### src/rtl/seq_detect_ctrl_pkg.sv
`default_nettype none
// +--------------------------------------------------------------------+
// | seq_det_pkg : shared state encoding and default widths              |
// | Rev 1.0                                                             |
// +--------------------------------------------------------------------+
package seq_det_pkg;

  localparam int PAT_W_DEF = 8;
  localparam int WIN_W_DEF = 16;
  localparam int CNT_W_DEF = 8;

  typedef enum logic [1:0] {
    ST_IDLE   = 2'd0,
    ST_RUN    = 2'd1,
    ST_REPORT = 2'd2
  } state_t;

endpackage
`default_nettype wire

### src/rtl/seq_detect_ctrl_if.sv
`default_nettype none
// +--------------------------------------------------------------------+
// | seq_detect_ctrl_if : config, serial stream and result handshake     |
// | Rev 1.0                                                             |
// +--------------------------------------------------------------------+
interface seq_detect_ctrl_if
  import seq_det_pkg::*;
#(
  parameter int PAT_W = PAT_W_DEF,
  parameter int LEN_W = $clog2(PAT_W + 1),
  parameter int WIN_W = WIN_W_DEF,
  parameter int CNT_W = CNT_W_DEF
);
  logic [PAT_W-1:0] cfg_pattern;
  logic [LEN_W-1:0] cfg_len;
  logic [WIN_W-1:0] cfg_window;
  logic             start;
  logic             abort;
  logic             s_in;
  logic             s_valid;
  logic             busy;
  logic             cfg_err;
  logic             match_pulse;
  logic             res_valid;
  logic             res_ready;
  logic [CNT_W-1:0] res_count;
  logic             res_overflow;

  modport master (
    output cfg_pattern, cfg_len, cfg_window, start, abort, s_in, s_valid, res_ready,
    input  busy, cfg_err, match_pulse, res_valid, res_count, res_overflow
  );

  modport slave (
    input  cfg_pattern, cfg_len, cfg_window, start, abort, s_in, s_valid, res_ready,
    output busy, cfg_err, match_pulse, res_valid, res_count, res_overflow
  );
endinterface
`default_nettype wire

### src/rtl/seq_detect_ctrl_core.sv
`default_nettype none
// +--------------------------------------------------------------------+
// | seq_match_core : non-overlapping serial pattern matcher             |
// | Rev 1.0                                                             |
// +--------------------------------------------------------------------+
module seq_match_core
  import seq_det_pkg::*;
#(
  parameter int PAT_W = PAT_W_DEF,
  parameter int LEN_W = $clog2(PAT_W + 1)
) (
  input  logic             clk,
  input  logic             rst,
  input  logic             clr,
  input  logic             en,
  input  logic             bit_in,
  input  logic [PAT_W-1:0] pattern,
  input  logic [LEN_W-1:0] len,
  output logic             hit,
  output logic             match
);
  localparam logic [LEN_W-1:0] c_fill_max = LEN_W'(PAT_W);
  localparam logic [LEN_W-1:0] c_len_one  = LEN_W'(1);

  logic [PAT_W-1:0] shift_q, shift_d, mask;
  logic [LEN_W-1:0] fill_q, fill_d;
  logic [LEN_W:0]   fill_inc;
  logic             match_q;

  // hit is the same-cycle result so the parent can count on the sampling edge
  always_comb begin
    shift_d  = shift_q;
    fill_d   = fill_q;
    hit      = 1'b0;
    mask     = ~({PAT_W{1'b1}} << len);
    fill_inc = {1'b0, fill_q} + {1'b0, c_len_one};
    if (clr) begin
      shift_d = '0;
      fill_d  = '0;
    end else if (en) begin
      shift_d = (shift_q << 1) | PAT_W'(bit_in);
      hit     = (fill_inc >= {1'b0, len}) && ((shift_d & mask) == (pattern & mask));
      if (hit) begin
        fill_d = '0;
      end else if (fill_q != c_fill_max) begin
        fill_d = fill_inc[LEN_W-1:0];
      end
    end
  end

  always_ff @(posedge clk) begin
    if (rst) begin
      shift_q <= '0;
      fill_q  <= '0;
      match_q <= 1'b0;
    end else begin
      shift_q <= shift_d;
      fill_q  <= fill_d;
      match_q <= hit;
    end
  end

  assign match = match_q;

endmodule
`default_nettype wire

### src/rtl/seq_detect_ctrl.sv
`default_nettype none
// +--------------------------------------------------------------------+
// | seq_detect_ctrl : run controller around the serial match core       |
// | Rev 1.0                                                             |
// +--------------------------------------------------------------------+
module seq_detect_ctrl
  import seq_det_pkg::*;
#(
  parameter int PAT_W = PAT_W_DEF,
  parameter int LEN_W = $clog2(PAT_W + 1),
  parameter int WIN_W = WIN_W_DEF,
  parameter int CNT_W = CNT_W_DEF
) (
  input  logic              clk,
  input  logic              rst,
  seq_detect_ctrl_if.slave  bus
);
  localparam logic [LEN_W-1:0] c_len_max = LEN_W'(PAT_W);
  localparam logic [WIN_W-1:0] c_win_one = WIN_W'(1);
  localparam logic [CNT_W-1:0] c_cnt_one = CNT_W'(1);
  localparam logic [CNT_W-1:0] c_cnt_max = '1;

  state_t           state_q, state_d;
  logic [PAT_W-1:0] pat_q, pat_d;
  logic [LEN_W-1:0] len_q, len_d;
  logic [WIN_W-1:0] win_q, win_d;
  logic [WIN_W-1:0] bitcnt_q, bitcnt_d;
  logic [CNT_W-1:0] count_q, count_d;
  logic             ovf_q, ovf_d;
  logic             cfg_err_q, cfg_err_d;
  logic             cfg_ok, core_clr, core_en, core_hit, core_match;

  assign cfg_ok = (bus.cfg_len != '0) && (bus.cfg_len <= c_len_max) && (bus.cfg_window != '0);

  always_comb begin
    state_d   = state_q;
    pat_d     = pat_q;
    len_d     = len_q;
    win_d     = win_q;
    bitcnt_d  = bitcnt_q;
    count_d   = count_q;
    ovf_d     = ovf_q;
    cfg_err_d = 1'b0;
    core_clr  = 1'b0;
    core_en   = 1'b0;
    case (state_q)
      ST_IDLE: begin
        if (bus.start) begin
          if (cfg_ok) begin
            pat_d    = bus.cfg_pattern;
            len_d    = bus.cfg_len;
            win_d    = bus.cfg_window;
            bitcnt_d = '0;
            count_d  = '0;
            ovf_d    = 1'b0;
            core_clr = 1'b1;
            state_d  = ST_RUN;
          end else begin
            cfg_err_d = 1'b1;
          end
        end
      end
      ST_RUN: begin
        // abort wins even over a final bit arriving in the same cycle
        if (bus.abort) begin
          state_d = ST_IDLE;
        end else if (bus.s_valid) begin
          core_en  = 1'b1;
          bitcnt_d = bitcnt_q + c_win_one;
          if (core_hit) begin
            if (count_q == c_cnt_max) ovf_d = 1'b1;
            else                      count_d = count_q + c_cnt_one;
          end
          if (bitcnt_d == win_q) state_d = ST_REPORT;
        end
      end
      ST_REPORT: begin
        if (bus.abort || bus.res_ready) state_d = ST_IDLE;
      end
      default: state_d = ST_IDLE;
    endcase
  end

  always_ff @(posedge clk) begin
    if (rst) begin
      state_q   <= ST_IDLE;
      pat_q     <= '0;
      len_q     <= '0;
      win_q     <= '0;
      bitcnt_q  <= '0;
      count_q   <= '0;
      ovf_q     <= 1'b0;
      cfg_err_q <= 1'b0;
    end else begin
      state_q   <= state_d;
      pat_q     <= pat_d;
      len_q     <= len_d;
      win_q     <= win_d;
      bitcnt_q  <= bitcnt_d;
      count_q   <= count_d;
      ovf_q     <= ovf_d;
      cfg_err_q <= cfg_err_d;
    end
  end

  seq_match_core #(
    .PAT_W (PAT_W),
    .LEN_W (LEN_W)
  ) u_core (
    .clk     (clk),
    .rst     (rst),
    .clr     (core_clr),
    .en      (core_en),
    .bit_in  (bus.s_in),
    .pattern (pat_q),
    .len     (len_q),
    .hit     (core_hit),
    .match   (core_match)
  );

  assign bus.busy         = (state_q != ST_IDLE);
  assign bus.res_valid    = (state_q == ST_REPORT);
  assign bus.res_count    = count_q;
  assign bus.res_overflow = ovf_q;
  assign bus.cfg_err      = cfg_err_q;
  assign bus.match_pulse  = core_match;

endmodule
`default_nettype wire

### src/flat_wrapper.sv
// flat-port wrapper written by rule: the top's interface ports become plain ports
module seq_detect_ctrl_flat import seq_det_pkg::*;
#(
  parameter int PAT_W = PAT_W_DEF,
  parameter int LEN_W = $clog2(PAT_W + 1),
  parameter int WIN_W = WIN_W_DEF,
  parameter int CNT_W = CNT_W_DEF
)
  (clk, rst, bus_cfg_pattern, bus_cfg_len, bus_cfg_window, bus_start, bus_abort, bus_s_in, bus_s_valid, bus_res_ready, bus_busy, bus_cfg_err, bus_match_pulse, bus_res_valid, bus_res_count, bus_res_overflow);
  seq_detect_ctrl_if #(.PAT_W(PAT_W), .LEN_W(LEN_W), .WIN_W(WIN_W), .CNT_W(CNT_W)) bus_i ();
  input  logic clk;
  input  logic rst;
  input wire logic [$bits(bus_i.cfg_pattern)-1:0] bus_cfg_pattern;
  input wire logic [$bits(bus_i.cfg_len)-1:0] bus_cfg_len;
  input wire logic [$bits(bus_i.cfg_window)-1:0] bus_cfg_window;
  input wire logic [$bits(bus_i.start)-1:0] bus_start;
  input wire logic [$bits(bus_i.abort)-1:0] bus_abort;
  input wire logic [$bits(bus_i.s_in)-1:0] bus_s_in;
  input wire logic [$bits(bus_i.s_valid)-1:0] bus_s_valid;
  input wire logic [$bits(bus_i.res_ready)-1:0] bus_res_ready;
  output wire logic [$bits(bus_i.busy)-1:0] bus_busy;
  output wire logic [$bits(bus_i.cfg_err)-1:0] bus_cfg_err;
  output wire logic [$bits(bus_i.match_pulse)-1:0] bus_match_pulse;
  output wire logic [$bits(bus_i.res_valid)-1:0] bus_res_valid;
  output wire logic [$bits(bus_i.res_count)-1:0] bus_res_count;
  output wire logic [$bits(bus_i.res_overflow)-1:0] bus_res_overflow;
  assign bus_i.cfg_pattern = bus_cfg_pattern;
  assign bus_i.cfg_len = bus_cfg_len;
  assign bus_i.cfg_window = bus_cfg_window;
  assign bus_i.start = bus_start;
  assign bus_i.abort = bus_abort;
  assign bus_i.s_in = bus_s_in;
  assign bus_i.s_valid = bus_s_valid;
  assign bus_i.res_ready = bus_res_ready;
  assign bus_busy = bus_i.busy;
  assign bus_cfg_err = bus_i.cfg_err;
  assign bus_match_pulse = bus_i.match_pulse;
  assign bus_res_valid = bus_i.res_valid;
  assign bus_res_count = bus_i.res_count;
  assign bus_res_overflow = bus_i.res_overflow;
  seq_detect_ctrl #(.PAT_W(PAT_W), .LEN_W(LEN_W), .WIN_W(WIN_W), .CNT_W(CNT_W)) u_core (.clk(clk), .rst(rst), .bus(bus_i));
endmodule
### config.mk
export PLATFORM = asap7
export DESIGN_NAME = seq_detect_ctrl_flat
export DESIGN_NICKNAME = d
export VERILOG_FILES = /design/src/rtl/seq_detect_ctrl_pkg.sv /design/src/rtl/seq_detect_ctrl_if.sv /design/src/rtl/seq_detect_ctrl_core.sv /design/src/rtl/seq_detect_ctrl.sv /design/src/flat_wrapper.sv
export SDC_FILE = /design/constraint.sdc
export NUM_CORES = 1
export LEC_CHECK = 0
export BUFFER_PORTS_ARGS = -buffer_cell BUFx2_ASAP7_75t_R
export CORE_AREA = 0.8 0.8 15.5 8.4
export CORNER = BC
export CTS_CLUSTER_DIAMETER = 25
export DETAILED_ROUTE_END_ITERATION = 16
export DIE_AREA = 0 0 16.3 9.2
export GPL_ROUTABILITY_DRIVEN = 0
export PLACE_DENSITY = 0.76
export SETUP_SLACK_MARGIN = 15.0
export SLEW_MARGIN = 20
export SYNTH_ARGS = -nofsm -noshare
export SYNTH_HDL_FRONTEND = slang
export SYNTH_SLANG_ARGS = --single-unit
### constraint.sdc
# times in ps, capacitances in fF
create_clock -name clk -period 380 [get_ports clk]
set_input_delay 76 -clock clk [delete_from_list [all_inputs] [get_ports clk]]
set_output_delay 76 -clock clk [all_outputs]
set_load 1 [all_outputs]
==> results.yml, run 1 <==
final_layout:
  stdcell_area_sq_um: 62.8
  drive_gt1_share_pct: 40.3
  layout.nets: 524
  syn2layout_area_growth_pct: 7.59
  mostFrequentLayoutCells: "DFFHQNx1, BUFx2, INVx1, OA211x2, NAND2x1"
  mostFrequentLayoutCell: "DFFHQNx1"
  n_fill_cell: 583
  antenna-diode-count: 0
die:
  dieArea_sq_um: 150
  fp.dieW_um: 16.3
  io-pin-count: 48
  core_area_sq_um: 111
  dieHeight_um: 9.20
  rows: 28
  start_util_pct: 52.6
clock_network:
  htree_num_levels: 3
  clk_latency_ps: 47
  clk_pin_slew_worst_paths_ps: 16
  cts.path.max_buffers: 2
  cts-root-buf: "BUFx4"
  cts_tree: "built"
  numCtsBuffers: 9
  postCtsSetupBuffers: 0
  post_cts_resize_count: 0
  clock_sinks: 68
  ctsHoldBuffers: 0
synthesis:
  syn_avg_cell_area_sq_um: 0.127
  synth.distinct_cells: 38
  ys_seq_area_share_pct: 34.0
  synth.cell_area_sq_um: 58.4
  yosys_warnings: 1
  synth.ff_latch_count: 68
  synth_fp_nets: 493
  netlist_instances: 458
detailed_routing:
  wl_per_cell_um: 2.00
  top_layer_used: "M5"
  wl_m2_um: 482
  first_pass_iters: 3
  postRouteAntennaNets: 0
  vias_per_cell: 7.58
  drc: 0
  m3_length_um: 485
  drtIter0Drc: 129
  dr_total_vias: 4168
  wl_m4_um: 110
  totalWireLength_um: 1100
timing:
  finalSetupViolCount: 0
  finalCriticalPeriod_ps: 309
  fmax_mhz: 3240
  clock-skew-final_ps: 2.75
  drv_slew: 0
  worst_pin_slew_ps: 160
  finalCritPeriodShare_pct: 81.3
  slew_headroom_pct: 50.0
  hold_viol_final: 0
  rsz0062_at_grt: "no"
  setup_tns_ps: 0
worst_setup_path:
  start_kind: "flip-flop"
  critPathMaxFanout: 10
  arrival_ps: 348
  cp-end-kind: "flip-flop"
  setup.worst_path.class: "reg -> reg"
  cp_data_required_time_ps: 419
pwr:
  p_int_mw: 0.509
  power_frac_clock_pct: 29.3
  power.switching_mw: 0.196
  seqPwrFrac_pct: 45.6
  power_density_nw_per_um2: 11200
  netSwitchingFraction_pct: 27.8
  ir_drop_mv: 2.96
  total_power_mw: 0.704
  p_leak_nw: 41.0
  comb_power_share_pct: 25.2
job:
  maxCapViolations: 0
grt:
  overflow: 0
  first_global_vias: 3886
  grt_pass1_wl_um: 1760
  gr-usage-all-layers_pct: 9.09
  grt_max_degree: 37
placement:
  place_area_sq_um: 61.0
  io_buffers: 47
  place_hpwl_um: 790
min_path:
  hold_path.class: "reg -> reg"
run_status:
  status: "complete, no violations"
metal layers:
| layer | GRT usage, % | vias up |
|---|---|---|
| M7 | 0 | - |
| M6 | 0 | 0 |
| M5 | 2.08 | 0 |
| M4 | 3.64 | 38 |
| M3 | 15.8 | 233 |
| M2 | 23.0 | 2239 |
| M1 | - | 1658 |
worst max-delay path: stages (launching register included):
cell      delay (ps)
DFFHQNx1          60
OR5x1             59
OR5x1             60
OR3x2             34
XNOR2x1           10
AND5x1            33
AND4x1            23
OA211x2           19
logic make-up (layout without fill, tap and decap cells):
kind of cell | after synthesis | in the layout | synth area share [%]
simple gates | 155 | 155 | 25.0
compound gates | 127 | 127 | 24.2
buf+inv | 77 | 113 | 8.27
xor+xnor | 31 | 31 | 8.57
flops | 68 | 68 | 34.0
metrics by stage:
step           hold slack, ps  utilization, %  std cells  setup WS [ps]
4_1_cts                  45.9            56.6        550           74.3
6_report                 46.0            56.6        550           71.1
3_5_place_dp             45.6            54.9        534           70.5
5_1_grt                  45.0            56.6        550           63.2
3_3_place_gp             44.9            54.9        534           75.1
2_1_floorplan            43.8               -        458            100
registers in the layout (all words and copies together), names as in the netlist:
| name | cells |
|---|---|
| u_core.bitcnt_q | 16 |
| u_core.len_q | 4 |
| u_core.bus.res_overflow | 1 |
| u_core.u_core.shift_q | 7 |
| u_core.u_core.match | 1 |
| u_core.bus.cfg_err | 1 |
| u_core.pat_q | 8 |
| u_core.u_core.fill_q | 4 |
| u_core.win_q | 16 |
| u_core.bus.res_count | 8 |
| u_core.state_q | 2 |
power groups by stage:
stage	sequential [mW]	combinational [mW]	clock (mW)
after global routing	0.322	0.185	0.217
after CTS	0.321	0.176	0.207
after global placement	0.331	0.174	0
final	0.321	0.177	0.206
after detailed placement	0.330	0.175	0
after floorplan	0.325	0.158	0
path summary, 6_finish.rpt:
path	cells after the start	end	from	slack, ps
worst min-delay path	2	u_core.bus.res_overflow$_SDFFE_PP0P_	u_core.bus.res_overflow$_SDFFE_PP0P_	46
worst min register to register	2	u_core.bus.res_overflow$_SDFFE_PP0P_	u_core.bus.res_overflow$_SDFFE_PP0P_	46
worst max-delay path	7	u_core.state_q[1]$_SDFFE_PP0P_	u_core.bitcnt_q[0]$_SDFFE_PP0P_	71
worst max register to register	7	u_core.state_q[1]$_SDFFE_PP0P_	u_core.bitcnt_q[0]$_SDFFE_PP0P_	71
final cells by class:
type / count / area [sq um] / area share (%)
Inverter: 45 / 1.97 / 3.13
Tap cell: 56 / 1.63 / 2.60
Timing Repair Buffer: 52 / 3.86 / 6.15
Clock buffer: 16 / 1.79 / 2.86
Multi-Input combinational cell: 313 / 33.7 / 53.7
Sequential cell: 68 / 19.8 / 31.6
synthesized netlist by cell type, drive strengths merged:
master / count / area share (%)
DFFHQN: 68 / 34
INV: 45 / 3.4
OA211: 45 / 9.0
NAND2: 42 / 6.3
BUF: 32 / 4.9
OR3: 30 / 4.8
AO21: 29 / 4.3
XNOR2: 28 / 7.7
OA21: 26 / 4.5
NOR2: 17 / 2.5
OR4: 16 / 2.9
AND3: 14 / 2.1
AND2: 13 / 1.9
AOI211: 7 / 2.1
AOI21: 7 / 1.4
OAI21: 7 / 1.4
OR2: 7 / 1.1
AND4: 5 / 0.90
OR5: 5 / 1.0
AND5: 3 / 0.60
XOR2: 3 / 0.82
AO32: 2 / 0.40
NAND3: 2 / 0.55
OAI22: 2 / 0.50
AO22: 1 / 0.22
NOR3: 1 / 0.27
OA22: 1 / 0.25
Note: power is estimated with default switching activity, not from simulation.
==> inputs of run 2 (changes only) <==
ABC_AREA = 1   (was unset)
CORE_AREA = 0.8 0.8 15.9 8.6   (was 0.8 0.8 15.5 8.4)
DIE_AREA = 0 0 16.7 9.4   (was 0 0 16.3 9.2)
clock period = 300 ps   (was 380 ps; I/O delays follow)
==> run 2 against run 1 <==
  * Non-clock buffer count rose by 2
  * Global-route usage rose by 0.77 points
  * Register-to-register slack got worse by 29 ps
  * Final area rose by 7.5%
  * Largest cell class unchanged
  * Largest power group unchanged
==> results.yml, run 2 <==
timing:
  finalCritPeriodShare_pct: 85.8
  setup_tns_ps: 0
  setup_slack_ps: 42.5
  finalHoldWorstSlack_ps: 25.2
  hold_viol_final: 0
  drv_slew: 0
  finalCriticalPeriod_ps: 258
  worst_pin_slew_ps: 153
  clock-skew-final_ps: 3.28
  rsz0062_at_grt: "no"
  finalSetupViolCount: 0
  fmax_mhz: 3880
  slew_headroom_pct: 52.1
clock_network:
  clk_latency_ps: 48
  cts.path.max_buffers: 2
  cts-root-buf: "BUFx4"
  clock_sinks: 68
  numCtsBuffers: 9
  clk_pin_slew_worst_paths_ps: 18
  post_cts_resize_count: 0
  ctsHoldBuffers: 0
  cts_tree: "built"
  postCtsSetupBuffers: 0
  htree_num_levels: 3
worst_setup_path:
  slowest_stage: "DFFHQNx1"
  r2r_setup_slack_ps: 42
  cpPeakStageDelay_ps: 57
  r2r_start: "u_core.bitcnt_q[6]$_SDFFE_PP0P_"
  r2r-end: "u_core.state_q[0]$_SDFFE_PP0P_"
  start_kind: "flip-flop"
  setup.worst_path.class: "reg -> reg"
  critPathMaxFanout: 5
  cp_data_required_time_ps: 334
  arrival_ps: 292
  rr_worst_depth: 12
  cp_cell_sequence: "NOR2x2 > INVx1 > NOR3x1 > NAND2x2 > INVx1 > OAI21x1 > NAND2x1 > NAND2x1 > NOR3x1 > AOI21x1 > OAI21x1 > AOI21x1"
  cp-end-kind: "flip-flop"
placement:
  io_buffers: 47
  place_hpwl_um: 934
  dp_cells: 579
  dp_worst_setup_slack_ps: 37.6
min_path:
  hold_path.class: "in -> reg"
  hold_depth: 2
  holdPathEnd: "u_core.pat_q[0]$_SDFFE_PP0P_"
  worstHoldStart: "bus_cfg_pattern[0]"
pwr:
  power_frac_clock_pct: 29.9
  p_int_mw: 0.575
  total_power_mw: 0.827
  power.switching_mw: 0.253
  comb_power_share_pct: 23.6
  ir_drop_mv: 3.78
  power_density_nw_per_um2: 12300
  p_leak_nw: 42.9
  netSwitchingFraction_pct: 30.6
  seqPwrFrac_pct: 46.5
final_layout:
  syn2layout_area_growth_pct: 9.40
  top_regs: "u_core.bitcnt_q: 16 flops, u_core.win_q: 16 flops"
  mostFrequentLayoutCell: "DFFHQNx1"
  mostFrequentLayoutCells: "DFFHQNx1, INVx1, OA21x2, NOR2x1, BUFx2"
  final_cells: 595
  drive_gt1_share_pct: 39.0
  layout.nets: 569
  n_fill_cell: 638
  antenna-diode-count: 0
synthesis:
  netlist.area_leader.share_pct: 32.1
  synth.cell_area_sq_um: 61.7
  synth_fp_nets: 524
  netlist_instances: 489
  synth.most_common_cell: "DFFHQNx1"
  yosysTopAreaCell: "DFFHQNx1"
  ys.flop_type: "DFFHQNx1"
  yosys_warnings: 1
  synth_common_cells: "DFFHQNx1, INVx1, OA21x2"
  syn_avg_cell_area_sq_um: 0.126
  async_reset_ff_share_pct: 0
  synth.ff_latch_count: 68
  synthTopCellsByArea: "DFFHQNx1, OA21x2, NOR2x1"
  ys_seq_area_share_pct: 32.1
  synth.distinct_cells: 32
detailed_routing:
  first_pass_iters: 6
  totalWireLength_um: 1210
  wl_per_cell_um: 2.04
  drtIter0Drc: 84
  postRouteAntennaNets: 0
  wl_m2_um: 558
  dr_total_vias: 4253
  m3_length_um: 482
  drc: 0
  wl_m4_um: 145
  vias_per_cell: 7.15
job:
  maxCapViolations: 0
die:
  core_area_sq_um: 114
  fp.dieW_um: 16.7
  rows: 28
  dieArea_sq_um: 157
  dieHeight_um: 9.40
  io-pin-count: 48
  start_util_pct: 54.2
grt:
  grt_pass1_wl_um: 1960
  overflow: 0
  grt_max_degree: 31
  gr-usage-all-layers_pct: 9.86
  first_global_vias: 3969
run_status:
  status: "complete, no violations"
run 2: area by class of cell:
type | instances | area (sq um) | area share (%)
Sequential cell | 68 | 19.8 | 29.4
Clock inverter | 3 | 0.219 | 0.324
Inverter | 65 | 2.90 | 4.30
Tap cell | 56 | 1.63 | 2.42
Multi-Input combinational cell | 336 | 37.4 | 55.5
Clock buffer | 13 | 1.46 | 2.16
Timing Repair Buffer | 54 | 4.04 | 5.98
run 2: stage by stage:
step	utilization [%]	cell area [sq um]
global placement	57.8	65.8
CTS	59.3	67.5
detailed placement	57.8	65.8
global route	59.3	67.5
floorplan	-	61.7
finish	59.3	67.5
run 2: metal layers:
| metal | track usage, % | up-vias | share of wire (%) |
|---|---|---|---|
| M7 | 0 | - | 0 |
| M6 | 0 | 0 | 0 |
| M5 | 2.02 | 2 | 2.0 |
| M4 | 3.49 | 32 | 12 |
| M3 | 15.9 | 269 | 40 |
| M2 | 26.9 | 2242 | 46 |
| M1 | - | 1708 | - |
run 2: cell families after synthesis:
family	synth area share (%)
simple gates	27.0
compound gates	26.6
xor+xnor	7.09
flops	32.1
buf+inv	7.21
run 2: power by group through the flow:
stage / Sequential [mW] / Combinational [mW] / Clock (mW)
2_1_floorplan: 0.394 / 0.168 / 0
3_3_place_gp: 0.398 / 0.193 / 0
3_5_place_dp: 0.398 / 0.195 / 0
4_1_cts: 0.385 / 0.195 / 0.250
5_1_grt: 0.386 / 0.204 / 0.259
6_report: 0.385 / 0.195 / 0.247
run 2: worst max-delay path by stage:
stage / from / to / slack, ps / cells after the start
after floorplan: u_core.bitcnt_q[6]$_SDFFE_PP0P_ / u_core.state_q[1]$_SDFFE_PP0P_ / 57 / 11
after global placement: bus_cfg_len[2] / u_core.pat_q[3]$_SDFFE_PP0P_ / 42 / 9
after detailed placement: bus_cfg_window[15] / u_core.pat_q[0]$_SDFFE_PP0P_ / 38 / 8
after CTS: u_core.bitcnt_q[6]$_SDFFE_PP0P_ / u_core.state_q[0]$_SDFFE_PP0P_ / 46 / 12
after global routing: u_core.bitcnt_q[6]$_SDFFE_PP0P_ / u_core.state_q[0]$_SDFFE_PP0P_ / 34 / 12
final: u_core.bitcnt_q[6]$_SDFFE_PP0P_ / u_core.state_q[0]$_SDFFE_PP0P_ / 42 / 12
run 2: worst max-delay path: cells and delay by family (launching register included):
| family | cells | cell delay, ps |
|---|---|---|
| buffers and inverters | 2 | 32 |
| and+or+nand+nor | 6 | 107 |
| AOI/OAI and AO/OA | 4 | 45 |
| DFF | 1 | 57 |
==> inputs of run 3 (changes only) <==
--- a/config.mk
+++ b/config.mk
@@ -8,11 +8,11 @@
 export ABC_AREA = 1
 export BUFFER_PORTS_ARGS = -buffer_cell BUFx2_ASAP7_75t_R
-export CORE_AREA = 0.8 0.8 15.9 8.6
+export CORE_AREA = 0.8 0.8 15.3 8.3
 export CORNER = BC
 export CTS_CLUSTER_DIAMETER = 25
 export DETAILED_ROUTE_END_ITERATION = 16
-export DIE_AREA = 0 0 16.7 9.4
+export DIE_AREA = 0 0 16.1 9.1
 export GPL_ROUTABILITY_DRIVEN = 0
-export PLACE_DENSITY = 0.76
+export PLACE_DENSITY = 0.81
 export SETUP_SLACK_MARGIN = 15.0
 export SLEW_MARGIN = 20
==> constraint.sdc (replaced) <==
# times in ps, capacitances in fF
create_clock -name clk -period 300 [get_ports clk]
set_input_delay 60 -clock clk [delete_from_list [all_inputs] [get_ports clk]]
set_output_delay 60 -clock clk [all_outputs]
set_load 10 [all_outputs]
==> run 3 against run 2 <==
  * First-iteration DRC count increased by 33%
  * Global-route usage increased by 0.66 points
  * Sequential share of layout area decreased by 0.31 points
  * Worst setup slack got worse by 2.2 ps
  * Clock skew decreased by 0.18 ps
  * Clock power increased by 43%
  * Final area increased by 1.1%
  * Maximum frequency decreased by 0.87%
  * Critical path type unchanged
  * Critical endpoint unchanged
==> results.yml, run 3 (synthesis gave the netlist of run 2 again) <==
grt:
  gr-usage-all-layers_pct: 10.5
  first_global_vias: 3863
  grt_max_degree: 31
  overflow: 0
  grt_pass1_wl_um: 1920
clock_network:
  clk_pin_slew_worst_paths_ps: 19
  cts.path.max_buffers: 2
  htree_num_levels: 3
  clock_sinks: 68
  postCtsSetupBuffers: 0
  cts_tree: "built"
  cts-root-buf: "BUFx4"
  post_cts_resize_count: 0
  clk_latency_ps: 48
  ctsHoldBuffers: 0
  numCtsBuffers: 9
job:
  maxCapViolations: 0
worst_setup_path:
  cpPeakStageDelay_ps: 57
  r2r_start: "u_core.bitcnt_q[0]$_SDFFE_PP0P_"
  cp_cell_sequence: "NOR2x2 > NAND2x2 > NOR2x2 > NAND2x2 > OAI21x1 > NAND3x1 > NAND2x1 > NAND2x1 > NOR3x1 > AOI21x1 > OAI21x1 > AOI21x1"
  start_kind: "flip-flop"
  setup.worst_path.class: "reg -> reg"
  crit_start: "u_core.bitcnt_q[0]$_SDFFE_PP0P_"
  slowest_stage: "DFFHQNx1"
  cp_data_required_time_ps: 336
  arrival_ps: 296
  cp-end-kind: "flip-flop"
  critPathMaxFanout: 6
final_layout:
  syn2layout_area_growth_pct: 10.6
  mostFrequentLayoutCells: "DFFHQNx1, INVx1, OA21x2, NOR2x1, BUFx2"
  mostFrequentLayoutCell: "DFFHQNx1"
  antenna-diode-count: 0
  top_regs: "u_core.bitcnt_q: 16 flops, u_core.win_q: 16 flops"
  drive_gt1_share_pct: 38.8
  layout.nets: 568
placement:
  dp_worst_setup_slack_ps: 39.0
  place_hpwl_um: 927
  io_buffers: 47
timing:
  clock-skew-final_ps: 3.10
  finalCritPeriodShare_pct: 86.6
  worst_pin_slew_ps: 158
  fmax_mhz: 3850
  setup_slack_ps: 40.2
  setup_tns_ps: 0
  hold_viol_final: 0
  slew_headroom_pct: 50.5
  rsz0062_at_grt: "no"
  finalSetupViolCount: 0
  drv_slew: 0
  finalCriticalPeriod_ps: 260
die:
  dieHeight_um: 9.10
  dieArea_sq_um: 147
  rows: 27
  fp.dieW_um: 16.1
  start_util_pct: 58.5
  io-pin-count: 48
  core_area_sq_um: 106
detailed_routing:
  drtIter0Drc: 112
  drc: 0
  totalWireLength_um: 1210
  wl_per_cell_um: 2.05
  dr_total_vias: 4357
  postRouteAntennaNets: 0
  first_pass_iters: 4
  vias_per_cell: 7.36
pwr:
  power_density_nw_per_um2: 13800
  ir_drop_mv: 4.38
  p_leak_nw: 43.7
min_path:
  hold_path.class: "in -> reg"
  worstHoldStart: "bus_cfg_pattern[7]"
run_status:
  status: "complete, no violations"
## run 3: worst paths after layout
| check | slack, ps | to | depth (start not counted) |
|---|---|---|---|
| worst min-delay path | 25 | u_core.pat_q[7]$_SDFFE_PP0P_ | 2 |
| worst max register to register | 40 | u_core.state_q[0]$_SDFFE_PP0P_ | 12 |
| worst max-delay path | 40 | u_core.state_q[0]$_SDFFE_PP0P_ | 12 |
| worst min register to register | 37 | u_core.bus.res_count[7]$_SDFFE_PP0P_ | 1 |
## run 3: where the power goes
part           leakage (nW)  internal, mW  switching, mW
sequential             11.1         0.368         0.0177
clock                  2.27         0.217          0.138
combinational          30.3        0.0875          0.117
total                  43.7         0.672          0.272
## run 3: area by class of cell
class                   count  area, sq um
clock buffers              14         2.38
clock inverters             2        0.175
fillers                   562         37.3
inverters                  65         2.90
multi-input cells         336         37.4
flip-flops and latches     68         19.8
well taps                  54         1.57
repair buffers             53         3.95
## run 3: per-stage QoR
stage               hold WS, ps  utilization, %  std cells  total power [mW]  cell area (sq um)
floorplan                  35.2               -        489             0.571               61.7
global placement           36.1            62.3        576             0.600               65.7
detailed placement         36.8            62.3        576             0.601               65.7
CTS                        25.1            64.7        592             0.944               68.2
global route               23.2            64.7        592             0.964               68.2
finish                     24.9            64.7        592             0.944               68.2
## run 3: routing by layer
metal / wire [um] / vias up / part of all wire [%] / track usage [%]
M1: - / 1707 / - / -
M2: 548 / 2345 / 45 / 27.4
M3: 504 / 272 / 42 / 17.9
M4: 140 / 31 / 12 / 3.88
M5: 18 / 2 / 1.5 / 1.78
M6: 0 / 0 / 0 / 0
M7: 0 / - / 0 / 0
## run 3: worst max-delay path: cells and delay by family, from the launching register on
family | cells | cell delay (ps)
AOI/OAI and AO/OA | 4 | 47
DFF | 1 | 57
and+or+nand+nor | 8 | 141
